[config.mk]
export PLATFORM = asap7
export DESIGN_NAME = refresh_scheduler_flat
export DESIGN_NICKNAME = d
export VERILOG_FILES = /design/src/rtl/refresh_scheduler_pkg.sv /design/src/rtl/refresh_scheduler_if.sv /design/src/rtl/refresh_scheduler_timer.sv /design/src/rtl/refresh_scheduler.sv /design/src/flat_wrapper.sv
export SDC_FILE = /design/constraint.sdc
export NUM_CORES = 1
export LEC_CHECK = 0
export BUFFER_PORTS_ARGS = -buffer_cell BUFx2_ASAP7_75t_R
export CELL_PAD_IN_SITES_DETAIL_PLACEMENT = 1
export CELL_PAD_IN_SITES_GLOBAL_PLACEMENT = 1
export CORE_MARGIN = 1
export CORE_UTILIZATION = 33
export CORNER = BC
export CTS_BUF_LIST = BUFx2_ASAP7_75t_R
export DETAILED_ROUTE_END_ITERATION = 8
export PLACE_DENSITY_LB_ADDON = 0.05
export SLEW_MARGIN = 20
export SYNTH_ARGS = -nofsm -noshare
export SYNTH_HDL_FRONTEND = slang
export SYNTH_SLANG_ARGS = --single-unit
[constraint.sdc]
# times in ps, capacitances in fF
create_clock -name CLK -period 276 [get_ports CLK]
set_input_delay 41.4 -clock CLK [delete_from_list [all_inputs] [get_ports CLK]]
set_output_delay 41.4 -clock CLK [all_outputs]
set_load 1 [all_outputs]
[src/rtl/refresh_scheduler_pkg.sv]
// Shared types, width helpers and parameter legality for the DRAM refresh scheduler.
package refresh_pkg;

  typedef enum logic {
    PH_INIT,
    PH_RUN
  } phase_t;

  function automatic int debt_w(input int max_debt);
    return $clog2(max_debt + 1);
  endfunction

  function automatic int tmr_w(input int interval);
    return $clog2(interval);
  endfunction

  // Default-configuration widths (390-clock interval, debt limit of 8).
  localparam int DEBT_W = debt_w(8);
  localparam int TMR_W  = tmr_w(390);

  function automatic bit params_ok(input int interval, input int max_debt,
                                   input int urgent_th, input int init_refs);
    return (interval >= 2) && (urgent_th >= 1) && (urgent_th <= max_debt) &&
           (init_refs >= 0) && (init_refs <= max_debt);
  endfunction

endpackage

[src/rtl/refresh_scheduler_if.sv]
// Refresh request/acknowledge bundle between the scheduler and the DRAM controller.
interface refresh_scheduler_if #(
  parameter int DEBT_W = 4
);
  logic              RefAck;
  logic              OvrClr;
  logic              RefReq;
  logic              RefUrgent;
  logic              InitDone;
  logic              Overrun;
  logic [DEBT_W-1:0] Debt;

  modport master (
    input  RefAck, OvrClr,
    output RefReq, RefUrgent, InitDone, Overrun, Debt
  );

  modport slave (
    output RefAck, OvrClr,
    input  RefReq, RefUrgent, InitDone, Overrun, Debt
  );
endinterface

[src/rtl/refresh_scheduler_timer.sv]
// Reloadable interval down-counter; one-cycle tick every INTERVAL clocks unless held.
module refresh_interval_timer #(
  parameter int INTERVAL = 390,
  parameter int TMR_W    = 9
) (
  input  logic clk,
  input  logic rst_n,
  input  logic hold,
  output logic tick
);

  localparam logic [TMR_W-1:0] RELOAD = TMR_W'(INTERVAL - 1);

  logic [TMR_W-1:0] tmr_q, tmr_d;

  always_comb begin
    tmr_d = tmr_q - TMR_W'(1);
    if (hold || (tmr_q == '0)) tmr_d = RELOAD;
  end

  assign tick = !hold && (tmr_q == '0);

  always_ff @(posedge clk or negedge rst_n) begin
    if (!rst_n) tmr_q <= RELOAD;
    else        tmr_q <= tmr_d;
  end

endmodule

[src/rtl/refresh_scheduler.sv]
// Refresh debt tracker: periodic ticks add debt, RefAck rising edges pay it off.
//   phase   | meaning
//   PH_INIT | power-up refresh burst outstanding, interval timer held
//   PH_RUN  | normal operation, periodic ticks accumulate debt
module refresh_scheduler
  import refresh_pkg::*;
#(
  parameter int INTERVAL  = 390,
  parameter int MAX_DEBT  = 8,
  parameter int URGENT_TH = 2,
  parameter int INIT_REFS = 8
) (
  input logic                 CLK,
  input logic                 nRESET,
  refresh_scheduler_if.master ref_if
);

  localparam int DW = debt_w(MAX_DEBT);
  localparam int TW = tmr_w(INTERVAL);

  localparam logic [DW-1:0] DEBT_MAX  = DW'(MAX_DEBT);
  localparam logic [DW-1:0] DEBT_URG  = DW'(URGENT_TH);
  localparam logic [DW-1:0] DEBT_INIT = DW'(INIT_REFS);
  localparam phase_t        PHASE_RST = (INIT_REFS > 0) ? PH_INIT : PH_RUN;

  if (!params_ok(INTERVAL, MAX_DEBT, URGENT_TH, INIT_REFS)) begin : g_param_err
    $error("refresh_scheduler: illegal parameter combination");
  end

  phase_t          phase_q, phase_d;
  logic [DW-1:0]   debt_q, debt_d;
  logic            ack_q, ack_d;
  logic            ovr_q, ovr_d;
  logic            req_q, req_d;
  logic            urg_q, urg_d;
  logic            done_q, done_d;
  logic            tick;
  logic            ack_edge;
  logic            ovr_set;

  refresh_interval_timer #(
    .INTERVAL (INTERVAL),
    .TMR_W    (TW)
  ) u_timer (
    .clk   (CLK),
    .rst_n (nRESET),
    .hold  (phase_q == PH_INIT),
    .tick  (tick)
  );

  assign ack_edge = ref_if.RefAck && !ack_q;

  always_comb begin
    phase_d = phase_q;
    debt_d  = debt_q;
    ack_d   = ref_if.RefAck;
    ovr_set = 1'b0;

    // A tick and an ack edge in the same cycle cancel out.
    if (tick && !ack_edge) begin
      if (debt_q < DEBT_MAX) debt_d  = debt_q + DW'(1);
      else                   ovr_set = 1'b1;
    end else if (ack_edge && !tick) begin
      if (debt_q != '0) debt_d = debt_q - DW'(1);
      if ((phase_q == PH_INIT) && (debt_q == DW'(1))) phase_d = PH_RUN;
    end

    ovr_d = ovr_q;
    if (ovr_set)            ovr_d = 1'b1;
    else if (ref_if.OvrClr) ovr_d = 1'b0;

    // Outputs are registered from next state so they track debt with one-cycle latency.
    req_d  = (debt_d != '0);
    urg_d  = ((phase_d == PH_INIT) && (debt_d != '0)) ||
             ((phase_d == PH_RUN) && (debt_d >= DEBT_URG));
    done_d = (phase_d == PH_RUN);
  end

  always_ff @(posedge CLK or negedge nRESET) begin
    if (!nRESET) begin
      phase_q <= PHASE_RST;
      debt_q  <= DEBT_INIT;
      ack_q   <= 1'b1;
      ovr_q   <= 1'b0;
      req_q   <= (INIT_REFS > 0);
      urg_q   <= (INIT_REFS > 0);
      done_q  <= (INIT_REFS == 0);
    end else begin
      phase_q <= phase_d;
      debt_q  <= debt_d;
      ack_q   <= ack_d;
      ovr_q   <= ovr_d;
      req_q   <= req_d;
      urg_q   <= urg_d;
      done_q  <= done_d;
    end
  end

  assign ref_if.RefReq    = req_q;
  assign ref_if.RefUrgent = urg_q;
  assign ref_if.InitDone  = done_q;
  assign ref_if.Overrun   = ovr_q;
  assign ref_if.Debt      = debt_q;

endmodule

[src/flat_wrapper.sv]
// flat-port wrapper written by rule: the top's interface ports become plain ports
module refresh_scheduler_flat import refresh_pkg::*;
#(
  parameter int INTERVAL  = 390,
  parameter int MAX_DEBT  = 8,
  parameter int URGENT_TH = 2,
  parameter int INIT_REFS = 8
)
  (CLK, nRESET, ref_if_RefAck, ref_if_OvrClr, ref_if_RefReq, ref_if_RefUrgent, ref_if_InitDone, ref_if_Overrun, ref_if_Debt);
  refresh_scheduler_if ref_if_i ();
  input logic CLK;
  input logic nRESET;
  input wire logic [$bits(ref_if_i.RefAck)-1:0] ref_if_RefAck;
  input wire logic [$bits(ref_if_i.OvrClr)-1:0] ref_if_OvrClr;
  output wire logic [$bits(ref_if_i.RefReq)-1:0] ref_if_RefReq;
  output wire logic [$bits(ref_if_i.RefUrgent)-1:0] ref_if_RefUrgent;
  output wire logic [$bits(ref_if_i.InitDone)-1:0] ref_if_InitDone;
  output wire logic [$bits(ref_if_i.Overrun)-1:0] ref_if_Overrun;
  output wire logic [$bits(ref_if_i.Debt)-1:0] ref_if_Debt;
  assign ref_if_i.RefAck = ref_if_RefAck;
  assign ref_if_i.OvrClr = ref_if_OvrClr;
  assign ref_if_RefReq = ref_if_i.RefReq;
  assign ref_if_RefUrgent = ref_if_i.RefUrgent;
  assign ref_if_InitDone = ref_if_i.InitDone;
  assign ref_if_Overrun = ref_if_i.Overrun;
  assign ref_if_Debt = ref_if_i.Debt;
  refresh_scheduler #(.INTERVAL(INTERVAL), .MAX_DEBT(MAX_DEBT), .URGENT_TH(URGENT_TH), .INIT_REFS(INIT_REFS)) u_core (.CLK(CLK), .nRESET(nRESET), .ref_if(ref_if_i));
endmodule
After elaboration in Yosys (flattened, before gate mapping). Cells that the tools add are included.

Register bits after elaboration: 18. Input port bits: 4. Output and inout bits: 8. Word-level logic and storage cells: 43.

$add $sub $neg: 3. Magnitude comparators: 2. Eq/ne operators: 1. Muxes and demuxes: 12. Bitwise gates (word level): 2. Reduce and logical (&&, ||, !) cells: 16.

Operators with widths (number): $mux 4 (4); $logic_not 9->1 (1); $mux 9 (1); $sub 9x1->9 const B (1); $reduce_bool 4->1 (2); $logic_and 1x1->1 (7); $mux 1 (7); $add 4x1->4 const B (1); $eq 4x1->1 const B (1); $ge 4x2->1 const B (1); $lt 4x4->1 const B (1); $sub 4x1->4 const B (1); $logic_not 1->1 (3); $logic_or 1x1->1 (2); $not 1->1 (2); $reduce_bool 2->1 (1).

Logic depth before layout (Yosys ltp). Gate-level depths: netlist (run 1).

Depth after elaboration: 9. Gate-level depth with buffers: 6.

Cells and area by module. From an unflattened synthesis (run 1), not the netlist that was laid out.

Cells, all modules: 107. Area total of the unflattened synthesis: 16.242 um^2.

By module, submodules not included: refresh_scheduler (times used 1, cells an instance 64, area each 9.098 um^2, seq. area each 3.412 um^2); refresh_interval_timer (times used 1, cells an instance 43, area each 7.144 um^2, seq. area each 3.412 um^2).

Worst setup path before layout (run 1). Ideal clock, no wire load.

Path type: register to register. Start point: register u_core.u_timer.tmr_q[0]. End point: register u_core.debt_q[0] (netlist: u_core.ref_if.Debt[0]). Library setup time: 14.8 ps. Data arrival time: 185.3 ps. Data required time: 261.2 ps. Path slack: 75.8 ps. Stages on the path, launching flop included: 6. Buffers on the path: 0. Cells stage by stage: DFFASRHQNx1 AND5x2 AND5x2 XNOR2x2 OA211x2 NOR2x1.

Cells in the longest elaborated chain, start to end: 6.

Ends and longest elaborated chain: from (decl) (line refresh_scheduler_timer.sv:14) `logic [TMR_W-1:0] tmr_q, tmr_d;`; from (signal assigned) (line refresh_scheduler_timer.sv:25) `else tmr_q <= tmr_d;`; $logic_not 9->1 * (line refresh_scheduler_timer.sv:21) `assign tick = !hold && (tmr_q == '0);`; $logic_and 1x1->1 * (line refresh_scheduler_timer.sv:21); $logic_not 1->1 (line refresh_scheduler.sv:63) `end else if (ack_edge && !tick) begin`; $logic_and 1x1->1 (line refresh_scheduler.sv:63); $mux 4 (line refresh_scheduler.sv:63); $mux 4 * (line refresh_scheduler.sv:60) `if (tick && !ack_edge) begin`; named net u_core.debt_d[0] (line refresh_scheduler.sv:31) `logic [DW-1:0] debt_q, debt_d;`; to (signal assigned) (line refresh_scheduler.sv:90) `debt_q <= debt_d;`; to (decl) (line refresh_scheduler.sv:31).

Mark *: on every way through the listed nets, which the timed path passes. The rest lies on a longest branch. A chain may end at the register's enable or synchronous reset.

Final worst setup path (run 1). Ends and elaborated chain as after synthesis.

==> results of run 1 <==
placed cells by master, fill, tap and decap left out:
master	n
DFFASRHQNx1_ASAP7_75t_R	18
TIEHIx1_ASAP7_75t_R	18
BUFx2_ASAP7_75t_R	14
INVx1_ASAP7_75t_R	9
NAND2x1_ASAP7_75t_R	7
NOR2x1_ASAP7_75t_R	7
OA21x2_ASAP7_75t_R	7
AND2x2_ASAP7_75t_R	5
AND3x1_ASAP7_75t_R	5
AO21x1_ASAP7_75t_R	4
AND5x2_ASAP7_75t_R	3
AND4x1_ASAP7_75t_R	3
XOR2x2_ASAP7_75t_R	3
INVx2_ASAP7_75t_R	2
AOI211x1_ASAP7_75t_R	2
OAI22x1_ASAP7_75t_R	2
OR3x1_ASAP7_75t_R	2
OA211x2_ASAP7_75t_R	2
AOI21x1_ASAP7_75t_R	2
AO21x2_ASAP7_75t_R	1
OR2x2_ASAP7_75t_R	1
XNOR2x2_ASAP7_75t_R	1
AND5x1_ASAP7_75t_R	1
OR3x2_ASAP7_75t_R	1
OAI21x1_ASAP7_75t_R	1
OR4x1_ASAP7_75t_R	1
AO22x1_ASAP7_75t_R	1
through the flow:
| stage | hold WS, ps | utilization, % | area (µm²) | total power (µW) | std cells |
|---|---|---|---|---|---|
| after detailed placement | 38.0 | 40.2 | 17.3 | 261 | 167 |
| final | 5.34 | 40.8 | 17.6 | 305 | 171 |
| after global routing | 3.24 | 40.8 | 17.6 | 320 | 171 |
| after CTS | 4.42 | 40.8 | 17.6 | 309 | 171 |
| after global placement | 37.2 | 40.2 | 17.3 | 261 | 167 |
| after floorplan | 15.6 | - | 15.5 | 240 | 113 |
power by group through the flow:
stage	sequential, µW	combinational [µW]	clock (µW)
after floorplan	119	120	0
after global placement	145	116	0
after detailed placement	146	116	0
after CTS	143	116	49.6
after global routing	145	122	52.5
final	142	115	48.0
how the worst max path moves through the flow:
stage / depth (start not counted) / from / slack (ps) / end
after floorplan: 5 / u_core.u_timer.tmr_q[0] / 76 / u_core.ref_if.Debt[0]
after global placement: 5 / u_core.u_timer.tmr_q[0] / 71 / u_core.ref_if.Debt[0]
after detailed placement: 5 / u_core.u_timer.tmr_q[0] / 69 / u_core.ref_if.Debt[0]
after CTS: 5 / u_core.u_timer.tmr_q[0] / 66 / u_core.ref_if.Debt[0]
after global routing: 5 / u_core.u_timer.tmr_q[0] / 60 / u_core.ref_if.Debt[0]
final: 5 / u_core.u_timer.tmr_q[0] / 65 / u_core.ref_if.Debt[0]
sequential cells by signal (all words and copies together), names as in the netlist:
name,cells
u_core.ref_if.RefReq,1
u_core.ref_if.Debt,4
u_core.ack_q,1
u_core.ref_if.RefUrgent,1
u_core.phase_q,1
u_core.u_timer.tmr_q,9
u_core.ref_if.Overrun,1
per-layer routing:
metal / global-route usage [%] / vias up
M1: - / 364
M2: 10.5 / 553
M3: 7.88 / 27
M4: 1.73 / 7
M5: 1.58 / 0
M6: 0 / 0
M7: 0 / -
logic make-up after synthesis:
group / synth area share (%)
xor gates and xnor gates: 4.36
other: 0.297
buffers and inverters: 5.55
AOI/OAI and AO/OA: 17.1
DFF: 46.4
and+or+nand+nor: 26.3
final cells by class:
cell class / instances / area [µm²]
Timing Repair Buffer: 11 / 0.802
Multi-Input combinational cell: 62 / 7.03
Clock buffer: 3 / 0.219
Fill cell: 267 / 25.5
Sequential cell: 18 / 6.82
Tap cell: 48 / 1.40
Clock inverter: 1 / 0.0583
Tie cell: 18 / 0.787
Inverter: 10 / 0.452
==> impl_metrics.xml, run 1 <==
<?xml version="1.0" encoding="UTF-8"?>
<metrics>
  <group name="power_and_ir_drop">
    <metric name="total_leakage_power" unit="µW">0.00806</metric>
    <metric name="peakVddDrop" unit="mV">2.06</metric>
    <metric name="p_clk_share" unit="%">15.7</metric>
    <metric name="power.switching" unit="µW">127</metric>
    <metric name="intPower" unit="µW">178</metric>
    <metric name="power.density" unit="nW/µm²">17400</metric>
    <metric name="combinationalPowerShare" unit="%">37.7</metric>
    <metric name="power.share.switching" unit="%">41.6</metric>
    <metric name="share_seq_of_total_power" unit="%">46.6</metric>
  </group>
  <group name="sta">
    <metric name="max_freq" unit="GHz">4.74</metric>
    <metric name="final-hold-violation-count" unit="">0</metric>
    <metric name="slew_viol_final" unit="">0</metric>
    <metric name="finalSetupViolations" unit="">0</metric>
    <metric name="period_needed" unit="ps">211</metric>
    <metric name="timing.slew.headroom" unit="%">77.9</metric>
    <metric name="setup_repair_after_global_routing_missed_its_margin" unit="">no</metric>
    <metric name="timing.final.crit_share" unit="%">76.5</metric>
    <metric name="setup_slack" unit="ps">65.0</metric>
    <metric name="tightestPinTransition" unit="ps">70.6</metric>
    <metric name="timing.setup.tns" unit="ps">0</metric>
    <metric name="clock-skew-final" unit="ps">3.01</metric>
  </group>
  <group name="synthesis">
    <metric name="synthMostInstantiatedCell" unit="">DFFASRHQNx1_ASAP7_75t_R</metric>
    <metric name="synth_cell_type_count" unit="">27</metric>
    <metric name="postSynthCellCount" unit="">96</metric>
    <metric name="yosysWarningCount" unit="">1</metric>
    <metric name="post_synth_instance_area" unit="µm²">14.7</metric>
    <metric name="async_reset_ff_share" unit="%">100</metric>
    <metric name="synthDominantAreaCellType" unit="">DFFASRHQNx1_ASAP7_75t_R</metric>
    <metric name="yosys_most_used_dff" unit="">DFFASRHQNx1_ASAP7_75t_R</metric>
    <metric name="post_synth_main_area_contributors" unit="">DFFASRHQNx1_ASAP7_75t_R (46%), AND5x2_ASAP7_75t_R (5.9%), OA21x2_ASAP7_75t_R (4.9%), NAND2x1_ASAP7_75t_R (4.2%), NOR2x1_ASAP7_75t_R (4.2%)</metric>
    <metric name="flip_flop_and_latch_count_after_synthesis" unit="">18</metric>
    <metric name="synth.avg_cell_area" unit="µm²">0.153</metric>
    <metric name="ys_seq_area_share" unit="%">46.4</metric>
    <metric name="post-synth-top-area-fraction" unit="%">46.4</metric>
    <metric name="synth.top_cells.by_count" unit="">DFFASRHQNx1_ASAP7_75t_R (18), INVx1_ASAP7_75t_R (9), NAND2x1_ASAP7_75t_R (7), NOR2x1_ASAP7_75t_R (7), OA21x2_ASAP7_75t_R (7)</metric>
  </group>
  <group name="floorplan">
    <metric name="num_io_pins" unit="">12</metric>
    <metric name="die-width" unit="µm">8.68</metric>
    <metric name="die_y" unit="µm">8.68</metric>
    <metric name="floorplan.initialDensity" unit="%">34.2</metric>
    <metric name="coreArea" unit="µm²">43.0</metric>
    <metric name="core.rowCount" unit="">24</metric>
    <metric name="die_area" unit="µm²">75.3</metric>
  </group>
  <group name="detailed_routing">
    <metric name="routed-wl-m3" unit="µm">112</metric>
    <metric name="m4RoutedLength" unit="µm">18</metric>
    <metric name="firstDrtPassIters" unit="">2</metric>
    <metric name="viasPerCell" unit="">5.56</metric>
    <metric name="wl_per_cell" unit="µm">1.46</metric>
    <metric name="drc_markers" unit="">0</metric>
    <metric name="wl_m2" unit="µm">112</metric>
    <metric name="drtAntennaViolNets" unit="">0</metric>
    <metric name="detailedRoute.firstIterationViolations" unit="">16</metric>
    <metric name="drt_wl_total" unit="µm">249</metric>
    <metric name="route.vias.total" unit="">951</metric>
    <metric name="top_layer" unit="">M5</metric>
  </group>
  <group name="cts">
    <metric name="cts_max_path_buffers" unit="">2</metric>
    <metric name="post-cts-setup-buffers" unit="">0</metric>
    <metric name="clock_sinks" unit="">18</metric>
    <metric name="ctsResizeCount" unit="">0</metric>
    <metric name="cts-htree-levels" unit="">1</metric>
    <metric name="postCtsHoldBufs" unit="">0</metric>
    <metric name="tritoncts.num_buffers" unit="">3</metric>
    <metric name="clock_latency" unit="ps">34</metric>
    <metric name="clk_pin_slew_worst_paths" unit="ps">24</metric>
    <metric name="cts_tree" unit="">done</metric>
    <metric name="cts_root_buffer" unit="">BUFx2_ASAP7_75t_R</metric>
  </group>
  <group name="worst_setup_path">
    <metric name="r2r.worst_path.cells" unit="">5</metric>
    <metric name="cp_data_arrival_time" unit="ps">233</metric>
    <metric name="crit_top_cell" unit="">AND5x2_ASAP7_75t_R</metric>
    <metric name="worstPathRequired" unit="ps">297</metric>
    <metric name="criticalPathCategory" unit="">reg -&gt; reg</metric>
    <metric name="crit_start_category" unit="">flip-flop</metric>
    <metric name="slowest_stage" unit="">DFFASRHQNx1_ASAP7_75t_R</metric>
    <metric name="end_of_the_worst_register_to_register_path" unit="">u_core.ref_if.Debt[0]</metric>
    <metric name="crit_path_largest_cell_delay" unit="ps">54</metric>
    <metric name="worstReg2RegStart" unit="">u_core.u_timer.tmr_q[0]</metric>
    <metric name="cp_cell_sequence" unit="">AND5x2, AND5x2, XNOR2x2, OA211x2, NOR2x1</metric>
    <metric name="cp-end-kind" unit="">flip-flop</metric>
    <metric name="cp_num_buf_inv" unit="">0</metric>
    <metric name="timing.critical_path.max_delay_family" unit="">simple AND/OR/NAND/NOR gates</metric>
    <metric name="worst-path-max-fanout" unit="">10</metric>
    <metric name="reg2reg_setup_slack" unit="ps">65</metric>
  </group>
  <group name="worst_hold_path">
    <metric name="worstHoldEndpoint" unit="">u_core.ack_q</metric>
    <metric name="min_path_cells" unit="">1</metric>
    <metric name="hold_path.startpoint" unit="">ref_if_RefAck</metric>
    <metric name="min-delay-path-class" unit="">in -&gt; reg</metric>
  </group>
  <group name="final_layout">
    <metric name="area_delta_synth_final" unit="%">19.4</metric>
    <metric name="num_antenna_cells" unit="">0</metric>
    <metric name="layout-drive-gt1-share" unit="%">32.5</metric>
    <metric name="nets" unit="">128</metric>
  </group>
  <group name="job">
    <metric name="max-cap-violations" unit="">0</metric>
  </group>
  <group name="placement">
    <metric name="hpwl" unit="µm">185</metric>
    <metric name="detailedPlace.worstSlack" unit="ps">68.7</metric>
    <metric name="port-buffer-count" unit="">11</metric>
    <metric name="routabilityCongestion" unit="">0.479</metric>
  </group>
  <group name="run_status">
    <metric name="status" unit="">finished clean</metric>
  </group>
  <group name="global_routing">
    <metric name="grt_max_degree" unit="">19</metric>
    <metric name="grt_first_pass_wirelength" unit="µm">425</metric>
    <metric name="globalRouteTotalUtil" unit="%">4.42</metric>
    <metric name="via_count_of_the_first_global_routing_pass" unit="">932</metric>
    <metric name="overflow" unit="">0</metric>
  </group>
</metrics>
Note: power is estimated with default switching activity, not from simulation.
==> run 2: changes to the inputs <==
==> constraint.sdc (replaced) <==
# times in ps, capacitances in fF
create_clock -name CLK -period 177 [get_ports CLK]
set_input_delay 26.55 -clock CLK [delete_from_list [all_inputs] [get_ports CLK]]
set_output_delay 26.55 -clock CLK [all_outputs]
set_load 1 [all_outputs]
==> run 2 against run 1 <==
Effect of this change:
- the run now ends with negative setup slack unresolved
- die area stayed put
- final area is 12% higher
- register-to-register slack worse by 75 ps
- clock-buffer cell count stayed put
- global-route usage is 0.62 points higher
- sequential share of layout area is 4.2 points lower
- maximum frequency is 13% higher
- largest cell class unchanged
==> impl_metrics.xml, run 2 (synthesis gave the netlist of run 1 again) <==
<?xml version="1.0" encoding="UTF-8"?>
<metrics>
  <group name="final_layout">
    <metric name="final_cell_mix" unit="">BUFx3_ASAP7_75t_R (20), DFFASRHQNx1_ASAP7_75t_R (18), TIEHIx1_ASAP7_75t_R (18), BUFx2_ASAP7_75t_R (17), INVx1_ASAP7_75t_R (9)</metric>
    <metric name="area_delta_synth_final" unit="%">34.1</metric>
    <metric name="finalInstanceArea" unit="µm²">19.7</metric>
    <metric name="layout.core_utilization" unit="%">45.8</metric>
    <metric name="num_antenna_cells" unit="">0</metric>
    <metric name="mostFrequentLayoutCell" unit="">BUFx3_ASAP7_75t_R</metric>
    <metric name="nets" unit="">152</metric>
    <metric name="layout-drive-gt1-share" unit="%">44.2</metric>
    <metric name="fillCellCount" unit="">289</metric>
    <metric name="largest_register_ffs" unit="">9</metric>
    <metric name="top_register" unit="">u_core.u_timer.tmr_q</metric>
  </group>
  <group name="global_routing">
    <metric name="grt_max_degree" unit="">19</metric>
    <metric name="grt_first_pass_wirelength" unit="µm">481</metric>
    <metric name="globalRouteTotalUtil" unit="%">5.03</metric>
    <metric name="overflow" unit="">0</metric>
    <metric name="via_count_of_the_first_global_routing_pass" unit="">1077</metric>
  </group>
  <group name="worst_setup_path">
    <metric name="timing.critical_path.max_delay_family" unit="">simple AND/OR/NAND/NOR gates</metric>
    <metric name="cp_num_buf_inv" unit="">0</metric>
    <metric name="criticalPathCategory" unit="">reg -&gt; reg</metric>
    <metric name="crit_path_largest_cell_delay" unit="ps">49</metric>
    <metric name="slowest_stage" unit="">DFFASRHQNx1_ASAP7_75t_R</metric>
    <metric name="crit_start_category" unit="">flip-flop</metric>
    <metric name="crit_top_cell" unit="">AND5x2_ASAP7_75t_R</metric>
    <metric name="worstPathRequired" unit="ps">199</metric>
    <metric name="reg2reg_setup_slack" unit="ps">-10</metric>
    <metric name="cp_cell_sequence" unit="">AND5x2, AND5x2, XNOR2x2, OA211x2, NOR2x1</metric>
    <metric name="end_of_the_worst_register_to_register_path" unit="">u_core.ref_if.Debt[0]</metric>
    <metric name="worst-path-max-fanout" unit="">5</metric>
    <metric name="r2r.worst_path.cells" unit="">5</metric>
    <metric name="cp-end-kind" unit="">flip-flop</metric>
    <metric name="worstReg2RegStart" unit="">u_core.u_timer.tmr_q[1]</metric>
    <metric name="cp_data_arrival_time" unit="ps">209</metric>
  </group>
  <group name="power_and_ir_drop">
    <metric name="p_clk_share" unit="%">14.7</metric>
    <metric name="combinationalPowerShare" unit="%">50.3</metric>
    <metric name="power.switching" unit="µW">213</metric>
    <metric name="totalPowerFinal" unit="µW">527</metric>
    <metric name="power.density" unit="nW/µm²">26700</metric>
    <metric name="total_leakage_power" unit="µW">0.0105</metric>
    <metric name="share_seq_of_total_power" unit="%">35.0</metric>
    <metric name="peakVddDrop" unit="mV">4.39</metric>
    <metric name="intPower" unit="µW">314</metric>
    <metric name="power.share.switching" unit="%">40.4</metric>
  </group>
  <group name="worst_hold_path">
    <metric name="worstHoldEndpoint" unit="">u_core.ack_q</metric>
    <metric name="hold_path.startpoint" unit="">ref_if_RefAck</metric>
    <metric name="min_path_cells" unit="">2</metric>
    <metric name="min-delay-path-class" unit="">in -&gt; reg</metric>
  </group>
  <group name="run_status">
    <metric name="failing_checks" unit="">negative setup slack</metric>
    <metric name="status" unit="">complete, but fails checks</metric>
  </group>
  <group name="cts">
    <metric name="clk_pin_slew_worst_paths" unit="ps">25</metric>
    <metric name="cts_tree" unit="">done</metric>
    <metric name="clock_latency" unit="ps">34</metric>
    <metric name="cts-htree-levels" unit="">1</metric>
    <metric name="tritoncts.num_buffers" unit="">3</metric>
    <metric name="cts_max_path_buffers" unit="">2</metric>
    <metric name="cts_root_buffer" unit="">BUFx2_ASAP7_75t_R</metric>
    <metric name="clock_sinks" unit="">18</metric>
  </group>
  <group name="job">
    <metric name="max-cap-violations" unit="">0</metric>
  </group>
  <group name="floorplan">
    <metric name="core.rowCount" unit="">24</metric>
    <metric name="floorplan.initialDensity" unit="%">34.2</metric>
    <metric name="die_area" unit="µm²">75.3</metric>
    <metric name="die-width" unit="µm">8.68</metric>
    <metric name="coreArea" unit="µm²">43.0</metric>
    <metric name="num_io_pins" unit="">12</metric>
    <metric name="die_y" unit="µm">8.68</metric>
  </group>
  <group name="sta">
    <metric name="finalSetupViolations" unit="">6</metric>
    <metric name="timing.slew.headroom" unit="%">76.3</metric>
    <metric name="slew_viol_final" unit="">0</metric>
    <metric name="setup_slack" unit="ps">-9.75</metric>
    <metric name="timing.final.crit_share" unit="%">106</metric>
    <metric name="clock-skew-final" unit="ps">2.66</metric>
    <metric name="max_freq" unit="GHz">5.35</metric>
    <metric name="timing.setup.tns" unit="ps">-37.4</metric>
    <metric name="hold-worst-slack" unit="ps">2.85</metric>
    <metric name="setup_repair_after_global_routing_missed_its_margin" unit="">yes</metric>
    <metric name="tightestPinTransition" unit="ps">75.8</metric>
    <metric name="period_needed" unit="ps">187</metric>
    <metric name="final-hold-violation-count" unit="">0</metric>
  </group>
  <group name="detailed_routing">
    <metric name="drt_wl_total" unit="µm">291</metric>
    <metric name="viasPerCell" unit="">5.58</metric>
    <metric name="route.vias.total" unit="">1089</metric>
    <metric name="firstDrtPassIters" unit="">2</metric>
    <metric name="wl_per_cell" unit="µm">1.49</metric>
    <metric name="drc_markers" unit="">0</metric>
    <metric name="detailedRoute.firstIterationViolations" unit="">38</metric>
    <metric name="drtAntennaViolNets" unit="">0</metric>
  </group>
  <group name="placement">
    <metric name="routabilityCongestion" unit="">0.481</metric>
    <metric name="placed_area" unit="µm²">18.9</metric>
    <metric name="hpwl" unit="µm">206</metric>
    <metric name="port-buffer-count" unit="">11</metric>
  </group>
</metrics>
-- run 2: changes by cell type in the layout (fill, tap and decap cells not counted) --
cell | before | now
BUFx3_ASAP7_75t_R | 0 | 20
BUFx2_ASAP7_75t_R | 14 | 17
AND3x1_ASAP7_75t_R | 5 | 4
AND3x2_ASAP7_75t_R | 0 | 1
AND5x1_ASAP7_75t_R | 1 | 2
NOR2x1_ASAP7_75t_R | 7 | 6
NOR2x2_ASAP7_75t_R | 0 | 1
-- run 2: timing repair --
action	4_1_cts	5_1_grt
gates resized for setup	2	0
endpoints found under the setup margin	9	9
gates cloned	1	0
hold endpoints to repair	12	0
hold buffers	3	0
setup buffers	2	0
pin swaps	3	0
-- run 2: worst reg2reg max path: cells and delay by family, from the launching register on --
| kind | cells | stage delay, ps |
|---|---|---|
| flip-flops | 1 | 49 |
| AND/OR/NAND/NOR | 3 | 73 |
| XOR/XNOR | 1 | 27 |
| AO/OA/AOI/OAI | 1 | 26 |
-- run 2: power by group through the flow --
stage	clock [µW]	combinational [µW]	sequential (µW)
global placement	0	253	191
finish	77.7	265	184
floorplan	0	187	186
detailed placement	0	254	192
CTS	80.1	267	185
global route	83.4	278	187
-- run 2: how the worst max path moves through the flow --
stage | startpoint | endpoint | slack (ps) | cells past startpoint
floorplan | u_core.u_timer.tmr_q[2] | u_core.ref_if.Debt[0] | -16 | 5
global placement | u_core.u_timer.tmr_q[0] | u_core.ref_if.Debt[0] | -11 | 5
detailed placement | u_core.u_timer.tmr_q[0] | u_core.ref_if.Debt[0] | -14 | 5
CTS | u_core.u_timer.tmr_q[1] | u_core.ref_if.Debt[0] | -10 | 5
global route | u_core.u_timer.tmr_q[1] | u_core.ref_if.Debt[0] | -13 | 5
finish | u_core.u_timer.tmr_q[1] | u_core.ref_if.Debt[0] | -10 | 5
-- run 2: per-stage QoR --
stage                     std cells  worst slack, ps
after detailed placement        185            -13.6
after CTS                       195            -9.60
after global placement          185            -11.3
after global routing            195            -12.7
after floorplan                 113            -16.1
final                           195            -9.75
-- run 2: metal layers --
metal  wire [µm]  track usage (%)  vias to the layer above
M2           114             10.6                      633
M1             -                -                      416
M7             0                0                        -
M6             0                0                        0
M5             7             1.92                        0
M3           155             10.6                       32
M4            14             1.30                        8
-- run 2: layout make-up --
| type | count | area (µm²) | share of cell area (%) |
|---|---|---|---|
| Multi-Input combinational cell | 63 | 7.22 | 36.6 |
| Sequential cell | 18 | 6.82 | 34.6 |
| Timing Repair Buffer | 34 | 2.77 | 14.0 |
| Tap cell | 48 | 1.40 | 7.10 |
| Tie cell | 18 | 0.787 | 3.99 |
| Inverter | 10 | 0.452 | 2.29 |
| Clock buffer | 3 | 0.219 | 1.11 |
| Clock inverter | 1 | 0.0583 | 0.296 |
==> run 3: changes to the inputs <==
--- a/config.mk
+++ b/config.mk
@@ -8,12 +8,14 @@
 export BUFFER_PORTS_ARGS = -buffer_cell BUFx2_ASAP7_75t_R
 export CELL_PAD_IN_SITES_DETAIL_PLACEMENT = 1
 export CELL_PAD_IN_SITES_GLOBAL_PLACEMENT = 1
-export CORE_MARGIN = 1
+export CORE_ASPECT_RATIO = 0.75
+export CORE_MARGIN = 1.5
 export CORE_UTILIZATION = 33
 export CORNER = BC
 export CTS_BUF_LIST = BUFx2_ASAP7_75t_R
 export DETAILED_ROUTE_END_ITERATION = 8
 export PLACE_DENSITY_LB_ADDON = 0.05
+export RECOVER_POWER = 100
 export SLEW_MARGIN = 20
 export SYNTH_ARGS = -nofsm -noshare
 export SYNTH_HDL_FRONTEND = slang
==> run 3 against run 2 <==
Effect of this change:
- the run still ends with negative setup slack unresolved
- wire length up 2.1%
- worst hold slack got worse by 0.41 ps
- clock skew rose by 0.11 ps
- via count down 3.9%
- combinational power fell by 2%
- critical endpoint is now u_core.ref_if.Debt[2]
==> impl_metrics.xml, run 3 (synthesis gave the netlist of run 1 again) <==
<?xml version="1.0" encoding="UTF-8"?>
<metrics>
  <group name="run_status">
    <metric name="status" unit="">complete, but fails checks</metric>
    <metric name="failing_checks" unit="">negative setup slack</metric>
  </group>
  <group name="detailed_routing">
    <metric name="viasPerCell" unit="">5.57</metric>
    <metric name="m4RoutedLength" unit="µm">14</metric>
    <metric name="firstDrtPassIters" unit="">2</metric>
    <metric name="routed-wl-m3" unit="µm">132</metric>
    <metric name="wl_m2" unit="µm">144</metric>
    <metric name="route.vias.total" unit="">1047</metric>
    <metric name="drc_markers" unit="">0</metric>
    <metric name="drt_wl_total" unit="µm">297</metric>
    <metric name="drtAntennaViolNets" unit="">0</metric>
    <metric name="detailedRoute.firstIterationViolations" unit="">32</metric>
    <metric name="wl_per_cell" unit="µm">1.58</metric>
  </group>
  <group name="cts">
    <metric name="cts-htree-levels" unit="">1</metric>
    <metric name="clock_latency" unit="ps">34</metric>
    <metric name="tritoncts.num_buffers" unit="">3</metric>
    <metric name="clk_pin_slew_worst_paths" unit="ps">25</metric>
    <metric name="clock_sinks" unit="">18</metric>
    <metric name="cts_root_buffer" unit="">BUFx2_ASAP7_75t_R</metric>
    <metric name="cts_tree" unit="">done</metric>
    <metric name="cts_max_path_buffers" unit="">2</metric>
  </group>
  <group name="sta">
    <metric name="timing.slew.headroom" unit="%">78.0</metric>
    <metric name="setup_repair_after_global_routing_missed_its_margin" unit="">yes</metric>
    <metric name="period_needed" unit="ps">188</metric>
    <metric name="timing.final.crit_share" unit="%">106</metric>
    <metric name="clock-skew-final" unit="ps">2.77</metric>
    <metric name="tightestPinTransition" unit="ps">70.3</metric>
    <metric name="setup_slack" unit="ps">-11.0</metric>
    <metric name="slew_viol_final" unit="">0</metric>
    <metric name="max_freq" unit="GHz">5.32</metric>
    <metric name="finalSetupViolations" unit="">10</metric>
    <metric name="final-hold-violation-count" unit="">0</metric>
  </group>
  <group name="power_and_ir_drop">
    <metric name="power.density" unit="nW/µm²">26600</metric>
    <metric name="total_leakage_power" unit="µW">0.0110</metric>
    <metric name="peakVddDrop" unit="mV">5.44</metric>
  </group>
  <group name="placement">
    <metric name="routabilityCongestion" unit="">0.501</metric>
    <metric name="placed_area" unit="µm²">18.7</metric>
    <metric name="hpwl" unit="µm">227</metric>
    <metric name="port-buffer-count" unit="">11</metric>
    <metric name="placedCellCount" unit="">178</metric>
    <metric name="detailedPlace.worstSlack" unit="ps">-9.79</metric>
  </group>
  <group name="worst_setup_path">
    <metric name="criticalPathCategory" unit="">reg -&gt; reg</metric>
    <metric name="slowest_stage" unit="">DFFASRHQNx1_ASAP7_75t_R</metric>
    <metric name="timing.critical_path.max_delay_family" unit="">simple AND/OR/NAND/NOR gates</metric>
    <metric name="crit_top_cell" unit="">AND5x2_ASAP7_75t_R</metric>
    <metric name="worstPathRequired" unit="ps">199</metric>
    <metric name="worst-path-max-fanout" unit="">8</metric>
    <metric name="crit_path_largest_cell_delay" unit="ps">48</metric>
    <metric name="cp_cell_sequence" unit="">AND5x2, AND5x2, AND5x2, AO21x1, AO21x2</metric>
    <metric name="reg2reg_setup_slack" unit="ps">-11</metric>
    <metric name="cp_data_arrival_time" unit="ps">210</metric>
    <metric name="cp_num_buf_inv" unit="">0</metric>
    <metric name="cp-end-kind" unit="">flip-flop</metric>
    <metric name="crit_start_category" unit="">flip-flop</metric>
  </group>
  <group name="final_layout">
    <metric name="area.sequential" unit="µm²">6.82</metric>
    <metric name="final_cells" unit="">188</metric>
    <metric name="largest_register_ffs" unit="">9</metric>
    <metric name="finalInstanceArea" unit="µm²">19.7</metric>
    <metric name="mostFrequentLayoutCell" unit="">BUFx2_ASAP7_75t_R</metric>
    <metric name="final_cell_mix" unit="">BUFx2_ASAP7_75t_R (19), BUFx3_ASAP7_75t_R (18), DFFASRHQNx1_ASAP7_75t_R (18), TIEHIx1_ASAP7_75t_R (18), INVx1_ASAP7_75t_R (9)</metric>
    <metric name="fillCellCount" unit="">290</metric>
    <metric name="top_register" unit="">u_core.u_timer.tmr_q</metric>
    <metric name="num_antenna_cells" unit="">0</metric>
    <metric name="area_delta_synth_final" unit="%">34.2</metric>
    <metric name="layout.core_utilization" unit="%">47.7</metric>
    <metric name="layout-drive-gt1-share" unit="%">44.6</metric>
    <metric name="nets" unit="">153</metric>
    <metric name="total_area_of_multi_input_combinational_cells" unit="µm²">7.20</metric>
  </group>
  <group name="floorplan">
    <metric name="floorplan.initialDensity" unit="%">35.5</metric>
    <metric name="num_io_pins" unit="">12</metric>
    <metric name="core.rowCount" unit="">20</metric>
    <metric name="die_y" unit="µm">8.78</metric>
    <metric name="coreArea" unit="µm²">41.4</metric>
    <metric name="die-width" unit="µm">10.7</metric>
    <metric name="die_area" unit="µm²">94.0</metric>
  </group>
  <group name="global_routing">
    <metric name="overflow" unit="">0</metric>
    <metric name="via_count_of_the_first_global_routing_pass" unit="">998</metric>
    <metric name="grt_max_degree" unit="">19</metric>
    <metric name="grt_first_pass_wirelength" unit="µm">478</metric>
    <metric name="globalRouteTotalUtil" unit="%">4.05</metric>
  </group>
  <group name="worst_hold_path">
    <metric name="min-delay-path-class" unit="">in -&gt; reg</metric>
  </group>
  <group name="job">
    <metric name="max-cap-violations" unit="">0</metric>
  </group>
</metrics>
-- run 3: path summary, 6_finish.rpt --
path                                               from                      end  cells past startpoint
worst max-delay path            u_core.u_timer.tmr_q[0]    u_core.ref_if.Debt[2]                      5
worst min-delay path                      ref_if_RefAck             u_core.ack_q                      2
worst max register to register  u_core.u_timer.tmr_q[0]    u_core.ref_if.Debt[2]                      5
worst min register to register    u_core.ref_if.Overrun    u_core.ref_if.Overrun                      1
max in group asynchronous                        nRESET  u_core.ref_if.RefUrgent                      2
min in group asynchronous                        nRESET           u_core.phase_q                      2
-- run 3: worst reg2reg max path: stages, from the launching register on --
cell	delay, ps
DFFASRHQNx1_ASAP7_75t_R	48
AND5x2_ASAP7_75t_R	33
AND5x2_ASAP7_75t_R	34
AND5x2_ASAP7_75t_R	34
AO21x1_ASAP7_75t_R	13
AO21x2_ASAP7_75t_R	15
-- run 3: power breakdown --
group	switching (µW)	leakage, µW	internal [µW]
Clock	52.1	0.000163	25.0
Sequential	25.7	0.00208	163
Combinational	135	0.00870	124
-- run 3: through the flow --
step | setup TNS [ps] | hold slack, ps | power, µW
6_report | -59.2 | 2.44 | 525
5_1_grt | -127 | 1.48 | 546
4_1_cts | -52.2 | 1.99 | 533
3_5_place_dp | -44.4 | 30.4 | 450
3_3_place_gp | -35.3 | 29.9 | 447
2_1_floorplan | -47.7 | 0.758 | 374
-- run 3: routing by layer --
layer | GRT usage, % | vias to the layer above | part of all wire, %
M4 | 1.84 | 5 | 4.7
M1 | - | 414 | -
M7 | 0 | - | 0
M5 | 0.807 | 0 | 1.7
M2 | 10.1 | 599 | 48
M3 | 7.10 | 29 | 44
M6 | 0 | 0 | 0
-- run 3: layout make-up --
type / instances / share of cell area, %
Tap cell: 40 / 5.91
Inverter: 10 / 2.29
Tie cell: 18 / 3.99
Clock inverter: 1 / 0.295
Timing Repair Buffer: 36 / 15.4
Multi-Input combinational cell: 62 / 36.5
Sequential cell: 18 / 34.6
Clock buffer: 3 / 1.11
-- run 3: what timing repair did --
action	CTS	global route
hold buffers	3	0
pin swaps	1	5
gates resized for setup	1	4
setup endpoints to repair	9	9
setup buffers	1	2
hold endpoints to repair	12	0
